==> config.mk <==
export PLATFORM = ihp-sg13g2
export DESIGN_NAME = if_id
export DESIGN_NICKNAME = d
export VERILOG_FILES = /design/src/rtl/if_id.sv
export SDC_FILE = /design/constraint.sdc
export NUM_CORES = 1
export LEC_CHECK = 0
export BUFFER_PORTS_ARGS = -buffer_cell sg13g2_buf_2
export CAP_MARGIN = 20
export CORE_MARGIN = 17
export CORE_UTILIZATION = 30
export DETAILED_ROUTE_END_ITERATION = 6
export PLACE_DENSITY = 0.53
export SETUP_SLACK_MARGIN = 0.15
export SLEW_MARGIN = 5
export SYNTH_ARGS = -nofsm -noshare
export SYNTH_HDL_FRONTEND = slang
export SYNTH_SLANG_ARGS = --single-unit
==> constraint.sdc <==
create_clock -name clk -period 0.85 [get_ports clk]
set_input_delay 0.1275 -clock clk [delete_from_list [all_inputs] [get_ports clk]]
set_output_delay 0.1275 -clock clk [all_outputs]
set_load 0.005 [all_outputs]
==> src/rtl/if_id.sv <==
// IF/ID pipeline register: captures instruction and PC for the decode stage.
// Latency one clk edge; IFID_write=0 stalls (holds both values), startin clears both.
module if_id #(
  parameter int INSTR_W = 32,
  parameter int PC_W    = 32
) (
  input  logic               startin,
  input  logic               clk,
  input  logic [INSTR_W-1:0] instruction,
  input  logic [PC_W-1:0]    pcIn,
  output logic [INSTR_W-1:0] ins,
  output logic [PC_W-1:0]    pc,
  input  logic               IFID_write
);

  logic [INSTR_W-1:0] ins_q, ins_d;
  logic [PC_W-1:0]    pc_q, pc_d;

  // Reset outranks the load enable; both fields share one select so they never split.
  always_comb begin
    ins_d = ins_q;
    pc_d  = pc_q;
    if (startin) begin
      ins_d = '0;
      pc_d  = '0;
    end else if (IFID_write) begin
      ins_d = instruction;
      pc_d  = pcIn;
    end
  end

  always_ff @(posedge clk) begin
    ins_q <= ins_d;
    pc_q  <= pc_d;
  end

  assign ins = ins_q;
  assign pc  = pc_q;

endmodule

==> results of run 1 <==
synthesized netlist by cell type, drive strengths merged:
cell	count	share of area [%]
buf	21	9.5
dfrbpq	64	56
nand2	64	8.3
a21oi	64	16
nand2b	64	10
tiehi	1	0.13
cells in the final DEF, fill, tap and decap left out:
master / instances
buf_2: 138
buf_1: 77
dlygate4sd3_1: 65
nand2_1: 64
nand2b_1: 64
tiehi: 64
a21oi_2: 56
dfrbpq_1: 43
buf_8: 24
dfrbpq_2: 21
a21oi_1: 8
buf_4: 4
where the power goes:
part           switching, mW  total (mW)  internal (mW)
Sequential            0.0431        4.31           4.27
Clock                  0.816        2.23           1.41
Combinational          0.336       0.864          0.529
Total                   1.19        7.41           6.21
sequential cells by signal, summed over array words and instances, names as in the netlist:
| name | count |
|---|---|
| ins | 32 |
| pc | 32 |
worst paths after layout:
kind         startpoint  slack [ns]     end
max              pc[25]        0.13  pc[25]
min             startin        0.07   pc[8]
max reg2reg      pc[17]        0.27  pc[17]
min reg2reg       pc[4]        0.31   pc[4]
metal layers:
layer | vias up | GRT usage (%) | part of all wire, % | wire length [um]
Metal4 | 2 | 0 | 0.63 | 80
Metal5 | - | 0 | 0.055 | 7
Metal1 | 1582 | - | - | -
Metal3 | 23 | 9.60 | 42 | 5310
Metal2 | 1145 | 15.1 | 58 | 7350
logic make-up (layout without fill, tap and decap cells):
family,count (synthesis),count (layout),share of synthesized area [%]
AO/OA/AOI/OAI,64,64,15.8
other,1,64,0.129
buffers and inverters,21,308,9.51
flip-flops,64,64,55.9
AND/OR/NAND/NOR,128,128,18.6
final cells by class:
class | instances | area share (%)
flip-flops and latches | 64 | 35.0
clock buffers | 17 | 4.32
repair buffers | 291 | 34.2
tie cells | 64 | 5.12
multi-input cells | 192 | 21.3
timing repair:
action / in CTS / in global routing
cloned: 0 / 0
endpoints found under the setup margin: 64 / 64
endpoints found under the hold margin: 64 / 0
hold buffers: 65 / 0
resized for setup: 6 / 17
setup buffers: 47 / 16
==> flow_metrics.py, run 1 <==
metrics = {
    "run_status": {
        "status": "finished with violations",
        "violations": "max-fanout violations",
    },
    "layout": {
        "regArea_um2": 3170,
        "instances_no_fill": 628,
        "area_delta_synth_final_pct": 61.7,
        "multi_input_area_um2": 1930,
        "diodes": 0,
        "utilization_pct": 50.3,
        "fillers": 1035,
        "nets": 697,
        "final_layout_size_suffix_gt1_share_pct": 38.7,
        "fin_area_um2": 9060,
    },
    "synthesis": {
        "ys_seq_elements": 64,
        "yosysUniqueCellTypes": 10,
        "syn_area_um2": 5610,
        "synth_seq_area_share_pct": 55.9,
        "syn_inst": 278,
        "avgSynthCellArea_um2": 20.2,
        "yosys_warnings": 1,
    },
    "critical_path": {
        "worst_setup_path_start_kind": "flop",
        "crit_buf_inv": 1,
        "r2r_cells": 4,
        "path_class": "flop to primary output",
        "crit_cells": 1,
        "cp-end-kind": "primary output",
        "critPathMaxStageDelay_ns": 0.19,
        "crit_chain": "buf_2",
        "crit_arrival_ns": 0.60,
        "crit_slowest_cell": "dfrbpq_1",
        "worstPathRequired_ns": 0.72,
        "crit_family": "flip-flops",
        "worstPathMaxFanout": 2,
    },
    "placement": {
        "dpl_cell_area_um2": 7090,
        "gp_congestion": 0.532,
        "dpl.hpwl_um": 9110,
        "io_buffers": 130,
        "pre_cts_slack_ns": 0.0490,
        "dp_cells": 483,
    },
    "cts": {
        "tritoncts": "built",
        "path_clk_slew_ns": 0.03,
        "cts_root_buffer": "buf_4",
        "clock-sinks": 64,
        "htreeDepth": 4,
        "clockBufferDepth": 2,
        "clock_latency_ns": 0.32,
        "cts_inserted_buffers": 17,
    },
    "floorplan": {
        "num_io_pins": 131,
        "num_tap_cells": 0,
        "initial_utilization_pct": 31.1,
        "die_width_um": 171,
        "dieArea_um2": 29100,
        "fp-row-count": 35,
        "core-area_um2": 18000,
        "die_h_um": 171,
    },
    "power_and_ir_drop": {
        "p_leak_nw": 635,
        "power_mw": 7.41,
        "ir_drop_mv": 16.6,
        "power_density_nw_per_um2": 817,
    },
    "timing": {
        "worst_slew_pin_slew_ns": 0.242,
        "finalCritPeriodShare_pct": 85.2,
        "tns_ns": 0,
        "finalCriticalPeriod_ns": 0.725,
        "clock_skew_ns": 0,
        "fin_ws_ns": 0.125,
        "max_slew_margin_pct": 90.3,
        "rsz0062_at_grt": "yes",
        "slew_viol_final": 0,
        "fmax_ghz": 1.38,
        "hold_viol": 0,
        "final-setup-viol-count": 0,
        "drv_fanout": 1,
        "hold_ws_ns": 0.0700,
    },
    "route": {
        "drcViolationCount": 0,
        "drt_wl_total_um": 12800,
        "dr.pass1.iters": 4,
        "vias": 2752,
        "antenna_left": 0,
        "drtIter0Drc": 92,
        "wl_per_cell_um": 20.3,
        "viasPerCell": 4.38,
    },
    "hold_path": {
        "min_path_cells": 3,
        "hp-class": "primary input to flop",
    },
    "grt": {
        "antenna_found_initial": 0,
        "grt_start_max_net_pins": 17,
        "grt_pass1_wl_um": 19700,
        "grt_remaining_overflow": 0,
        "grtUsageTotal_pct": 6.03,
        "grt_pass1_vias": 3062,
    },
    "flow_run": {
        "cap_violations": 0,
    },
}
Note: power is estimated with default switching activity, not from simulation.
==> run 2: changes to the inputs <==
==> constraint.sdc (replaced) <==
create_clock -name clk -period 0.9 [get_ports clk]
set_input_delay 0.135 -clock clk [delete_from_list [all_inputs] [get_ports clk]]
set_output_delay 0.135 -clock clk [all_outputs]
set_load 0.005 [all_outputs]
==> flow_metrics.py, run 2 (same netlist as run 1, synthesis figures left out) <==
metrics = {
    "layout": {
        "final_common_cell": "buf_2",
        "area_delta_synth_final_pct": 61.1,
        "diodes": 0,
        "final_layout_size_suffix_gt1_share_pct": 39.5,
        "utilization_pct": 50.1,
        "fin_area_um2": 9030,
        "final_cell_mix": "buf_2 (132), buf_1 (76)",
        "nets": 690,
    },
    "cts": {
        "cts_root_buffer": "buf_4",
        "cts_inserted_buffers": 17,
        "clock-sinks": 64,
        "tritoncts": "built",
        "clockBufferDepth": 2,
        "clock_latency_ns": 0.32,
        "htreeDepth": 4,
        "path_clk_slew_ns": 0.03,
    },
    "grt": {
        "grtUsageTotal_pct": 6.01,
        "grt_start_max_net_pins": 17,
        "grt_pass1_wl_um": 19500,
        "antenna_found_initial": 0,
        "grt_pass1_vias": 3058,
        "grt_remaining_overflow": 0,
    },
    "critical_path": {
        "crit_family": "flip-flops",
        "worst_setup_path_start_kind": "flop",
        "r2r-start": "ins[21]",
        "setup.worst_path.start": "pc[17]",
        "r2r_cells": 4,
        "worstPathRequired_ns": 0.76,
        "worstPathMaxFanout": 2,
        "crit_chain": "buf_2",
        "crit_slowest_cell": "dfrbpq_1",
        "crit_buf_inv": 1,
        "cp-end-kind": "primary output",
        "path_class": "flop to primary output",
        "crit_arrival_ns": 0.60,
        "crit_cells": 1,
        "critPathMaxStageDelay_ns": 0.19,
    },
    "power_and_ir_drop": {
        "p_comb_share_pct": 11.5,
        "ir_drop_mv": 17.8,
        "p_switching_mw": 1.15,
        "p_leak_nw": 633,
        "power.internal_mw": 5.87,
        "switching_share_pct": 16.4,
        "power.share.clock_pct": 30.3,
        "power_mw": 7.02,
        "seq_power_share_pct": 58.2,
        "power_density_nw_per_um2": 777,
    },
    "timing": {
        "hold_ws_ns": 0.0330,
        "fin_ws_ns": 0.166,
        "rsz0062_at_grt": "yes",
        "fmax_ghz": 1.36,
        "hold_viol": 0,
        "finalCriticalPeriod_ns": 0.734,
        "slew_viol_final": 0,
        "max_slew_margin_pct": 92.6,
        "worst_slew_pin_slew_ns": 0.186,
        "final-setup-viol-count": 0,
        "finalCritPeriodShare_pct": 81.5,
        "clock_skew_ns": 0,
        "drv_fanout": 1,
    },
    "placement": {
        "dpl_cell_area_um2": 7150,
        "dpl.hpwl_um": 9240,
        "io_buffers": 130,
        "pre_cts_slack_ns": -0.0284,
        "gp_congestion": 0.541,
    },
    "floorplan": {
        "die_h_um": 171,
        "dieArea_um2": 29100,
        "num_tap_cells": 0,
        "core-area_um2": 18000,
        "fp-row-count": 35,
        "die_width_um": 171,
        "initial_utilization_pct": 31.1,
        "num_io_pins": 131,
    },
    "route": {
        "antenna_left": 0,
        "vias": 2743,
        "drtIter0Drc": 139,
        "wl_per_cell_um": 20.5,
        "drcViolationCount": 0,
        "viasPerCell": 4.42,
        "drt_wl_total_um": 12700,
        "dr.pass1.iters": 4,
    },
    "hold_path": {
        "hp-class": "primary input to flop",
        "min_from": "startin",
        "min_path_cells": 2,
    },
    "run_status": {
        "status": "finished with violations",
        "violations": "max-fanout violations",
    },
    "flow_run": {
        "cap_violations": 0,
    },
}
## run 2: changes by cell type in the layout (fill, tap and decap cells not counted), sizes merged
cell         before  now
buf             243  237
dlygate4sd3      65   64
## run 2: power groups by stage
stage	combinational [mW]	clock, mW	sequential (mW)
after floorplan	0.350	0	4.09
after global placement	0.574	0	4.10
after detailed placement	0.579	0	4.10
after CTS	0.776	2.23	4.06
after global routing	0.886	2.34	4.09
final	0.807	2.13	4.08
## run 2: final timing paths
path	endpoint	slack [ns]
max	pc[17]	0.17
min	ins[16]	0.03
max reg2reg	ins[21]	0.31
min reg2reg	pc[23]	0.31
## run 2: area by class of cell
type	count	area [um^2]
tie cells	64	464
flip-flops and latches	64	3190
fillers	1053	9000
clock buffers	17	392
repair buffers	284	3060
multi-input cells	192	1930
## run 2: per-layer routing
layer   part of all wire [%]  global-route usage (%)  wire length [um]  up-vias
Metal1                     -                       -                 -     1579
Metal2                    58                    14.9              7340     1152
Metal3                    42                    9.68              5350       12
Metal4                  0.28                       0                35        0
Metal5                     0                       0                 0        -
## run 2: timing repair
| action | in CTS | in global routing |
|---|---|---|
| setup buffers | 23 | 25 |
| setup endpoints to repair | 33 | 64 |
| endpoints found under the hold margin | 64 | 0 |
| hold buffers | 64 | 0 |
| gates resized for setup | 5 | 26 |
| gates cloned | 0 | 0 |
## run 2: worst register-to-register path, delay by kind of cell, from the launching register on
kind / cells / stage delay (ns)
compound gates: 1 / 0.07
simple gates: 1 / 0.07
flops: 1 / 0.19
buf+inv: 2 / 0.14
## run 2: per-stage QoR
step           instances  TNS (ns)
5_1_grt              621         0
3_5_place_dp         492   -0.0494
4_1_cts              596         0
6_report             621         0
3_3_place_gp         491         0
2_1_floorplan        341         0
==> run 3: changes to the inputs <==
==> constraint.sdc (replaced) <==
create_clock -name clk -period 0.8 [get_ports clk]
set_input_delay 0.12 -clock clk [delete_from_list [all_inputs] [get_ports clk]]
set_output_delay 0.12 -clock clk [all_outputs]
set_load 0.005 [all_outputs]
==> flow_metrics.py, run 3 (same netlist as run 1, synthesis figures left out) <==
metrics = {
    "run_status": {
        "status": "finished with violations",
        "violations": "max-fanout violations",
    },
    "cts": {
        "clock-sinks": 64,
        "cts_root_buffer": "buf_4",
        "clock_latency_ns": 0.32,
        "clockBufferDepth": 2,
        "path_clk_slew_ns": 0.03,
        "tritoncts": "built",
        "htreeDepth": 4,
        "cts_inserted_buffers": 17,
    },
    "layout": {
        "area_delta_synth_final_pct": 64.0,
        "final_layout_size_suffix_gt1_share_pct": 39.9,
        "diodes": 0,
        "fillers": 1061,
        "nets": 705,
        "final_common_cell": "buf_2",
        "instances_no_fill": 636,
        "fin_area_um2": 9200,
        "final_cell_mix": "buf_2 (137), buf_1 (83), dlygate4sd3_1 (65)",
    },
    "power_and_ir_drop": {
        "power_density_nw_per_um2": 861,
        "ir_drop_mv": 12.5,
        "p_leak_nw": 623,
    },
    "route": {
        "antenna_left": 0,
        "drtIter0Drc": 81,
        "viasPerCell": 4.35,
        "drcViolationCount": 0,
        "dr.pass1.iters": 4,
        "wl_per_cell_um": 20.2,
        "drt_wl_total_um": 12800,
        "vias": 2768,
    },
    "hold_path": {
        "hp-class": "primary input to flop",
        "min_path_cells": 3,
    },
    "critical_path": {
        "crit_family": "flip-flops",
        "path_class": "flop to primary output",
        "crit_buf_inv": 1,
        "worstPathRequired_ns": 0.68,
        "worst_setup_path_start_kind": "flop",
        "critPathMaxStageDelay_ns": 0.19,
        "worstPathMaxFanout": 2,
        "crit_cells": 1,
        "r2r_cells": 4,
        "crit_arrival_ns": 0.60,
        "crit_chain": "buf_2",
        "cp-end-kind": "primary output",
        "crit_slowest_cell": "dfrbpq_2",
    },
    "timing": {
        "final-setup-viol-count": 0,
        "finalCritPeriodShare_pct": 90.0,
        "max_slew_margin_pct": 90.3,
        "clock_skew_ns": 0,
        "rsz0062_at_grt": "yes",
        "tns_ns": 0,
        "hold_viol": 0,
        "drv_fanout": 1,
        "hold_ws_ns": 0.0388,
        "worst_slew_pin_slew_ns": 0.244,
        "slew_viol_final": 0,
        "fmax_ghz": 1.39,
        "finalCriticalPeriod_ns": 0.720,
    },
    "floorplan": {
        "die_width_um": 171,
        "die_h_um": 171,
        "fp-row-count": 35,
        "core-area_um2": 18000,
        "num_tap_cells": 0,
        "dieArea_um2": 29100,
        "num_io_pins": 131,
        "initial_utilization_pct": 31.1,
    },
    "placement": {
        "dp_cells": 487,
        "dpl.hpwl_um": 9180,
        "io_buffers": 130,
        "dpl_cell_area_um2": 7200,
        "gp_congestion": 0.535,
    },
    "grt": {
        "grt_pass1_wl_um": 19300,
        "grt_remaining_overflow": 0,
        "grt_pass1_vias": 3102,
        "antenna_found_initial": 0,
        "grtUsageTotal_pct": 5.93,
        "grt_start_max_net_pins": 17,
    },
    "flow_run": {
        "cap_violations": 0,
    },
}
-- run 3: path summary, 6_finish.rpt --
path	startpoint	to	slack, ns
hold / removal	startin	ins[30]	0.04
hold reg to reg	ins[9]	ins[9]	0.31
setup reg to reg	pc[13]	pc[13]	0.21
setup / recovery	pc[4]	pc[4]	0.08
-- run 3: metrics by stage --
step	power, mW	setup slack [ns]	utilization [%]
after global routing	8.24	0.0198	51.0
after CTS	8.00	0.0584	50.1
after detailed placement	5.28	0.00290	39.9
after global placement	5.28	0.0382	39.9
final	7.91	0.0800	51.0
after floorplan	5.00	0.252	-
-- run 3: final cells by class --
class / instances / area (um^2) / share of cell area, %
Clock buffer: 17 / 392 / 4.26
Sequential cell: 64 / 3190 / 34.7
Tie cell: 64 / 464 / 5.05
Multi-Input combinational cell: 192 / 1930 / 21.0
Timing Repair Buffer: 299 / 3220 / 35.0
-- run 3: repair_timing --
| action | in CTS | in global routing |
|---|---|---|
| endpoints found under the setup margin | 64 | 64 |
| hold endpoints to repair | 64 | 0 |
| gates resized for setup | 11 | 19 |
| hold buffers | 65 | 0 |
| setup buffers | 50 | 17 |
| pin swaps | 0 | 0 |
-- run 3: worst register-to-register path, delay by kind of cell, from the launching register on --
family	cells	stage delay, ns
buffers and inverters	2	0.14
AND/OR/NAND/NOR	1	0.07
flip-flops	1	0.18
AO/OA/AOI/OAI	1	0.08
-- run 3: routing by layer --
metal   vias to the layer above  wire (um)  track usage, %
Metal1                     1599          -               -
Metal2                     1156       7450            14.7
Metal3                       13       5340            9.58
Metal4                        0         37               0
Metal5                        -          0               0
-- run 3: report_power, final --
part / switching [mW] / internal, mW
combinational: 0.358 / 0.581
sequential: 0.0492 / 4.55
clock: 0.877 / 1.50
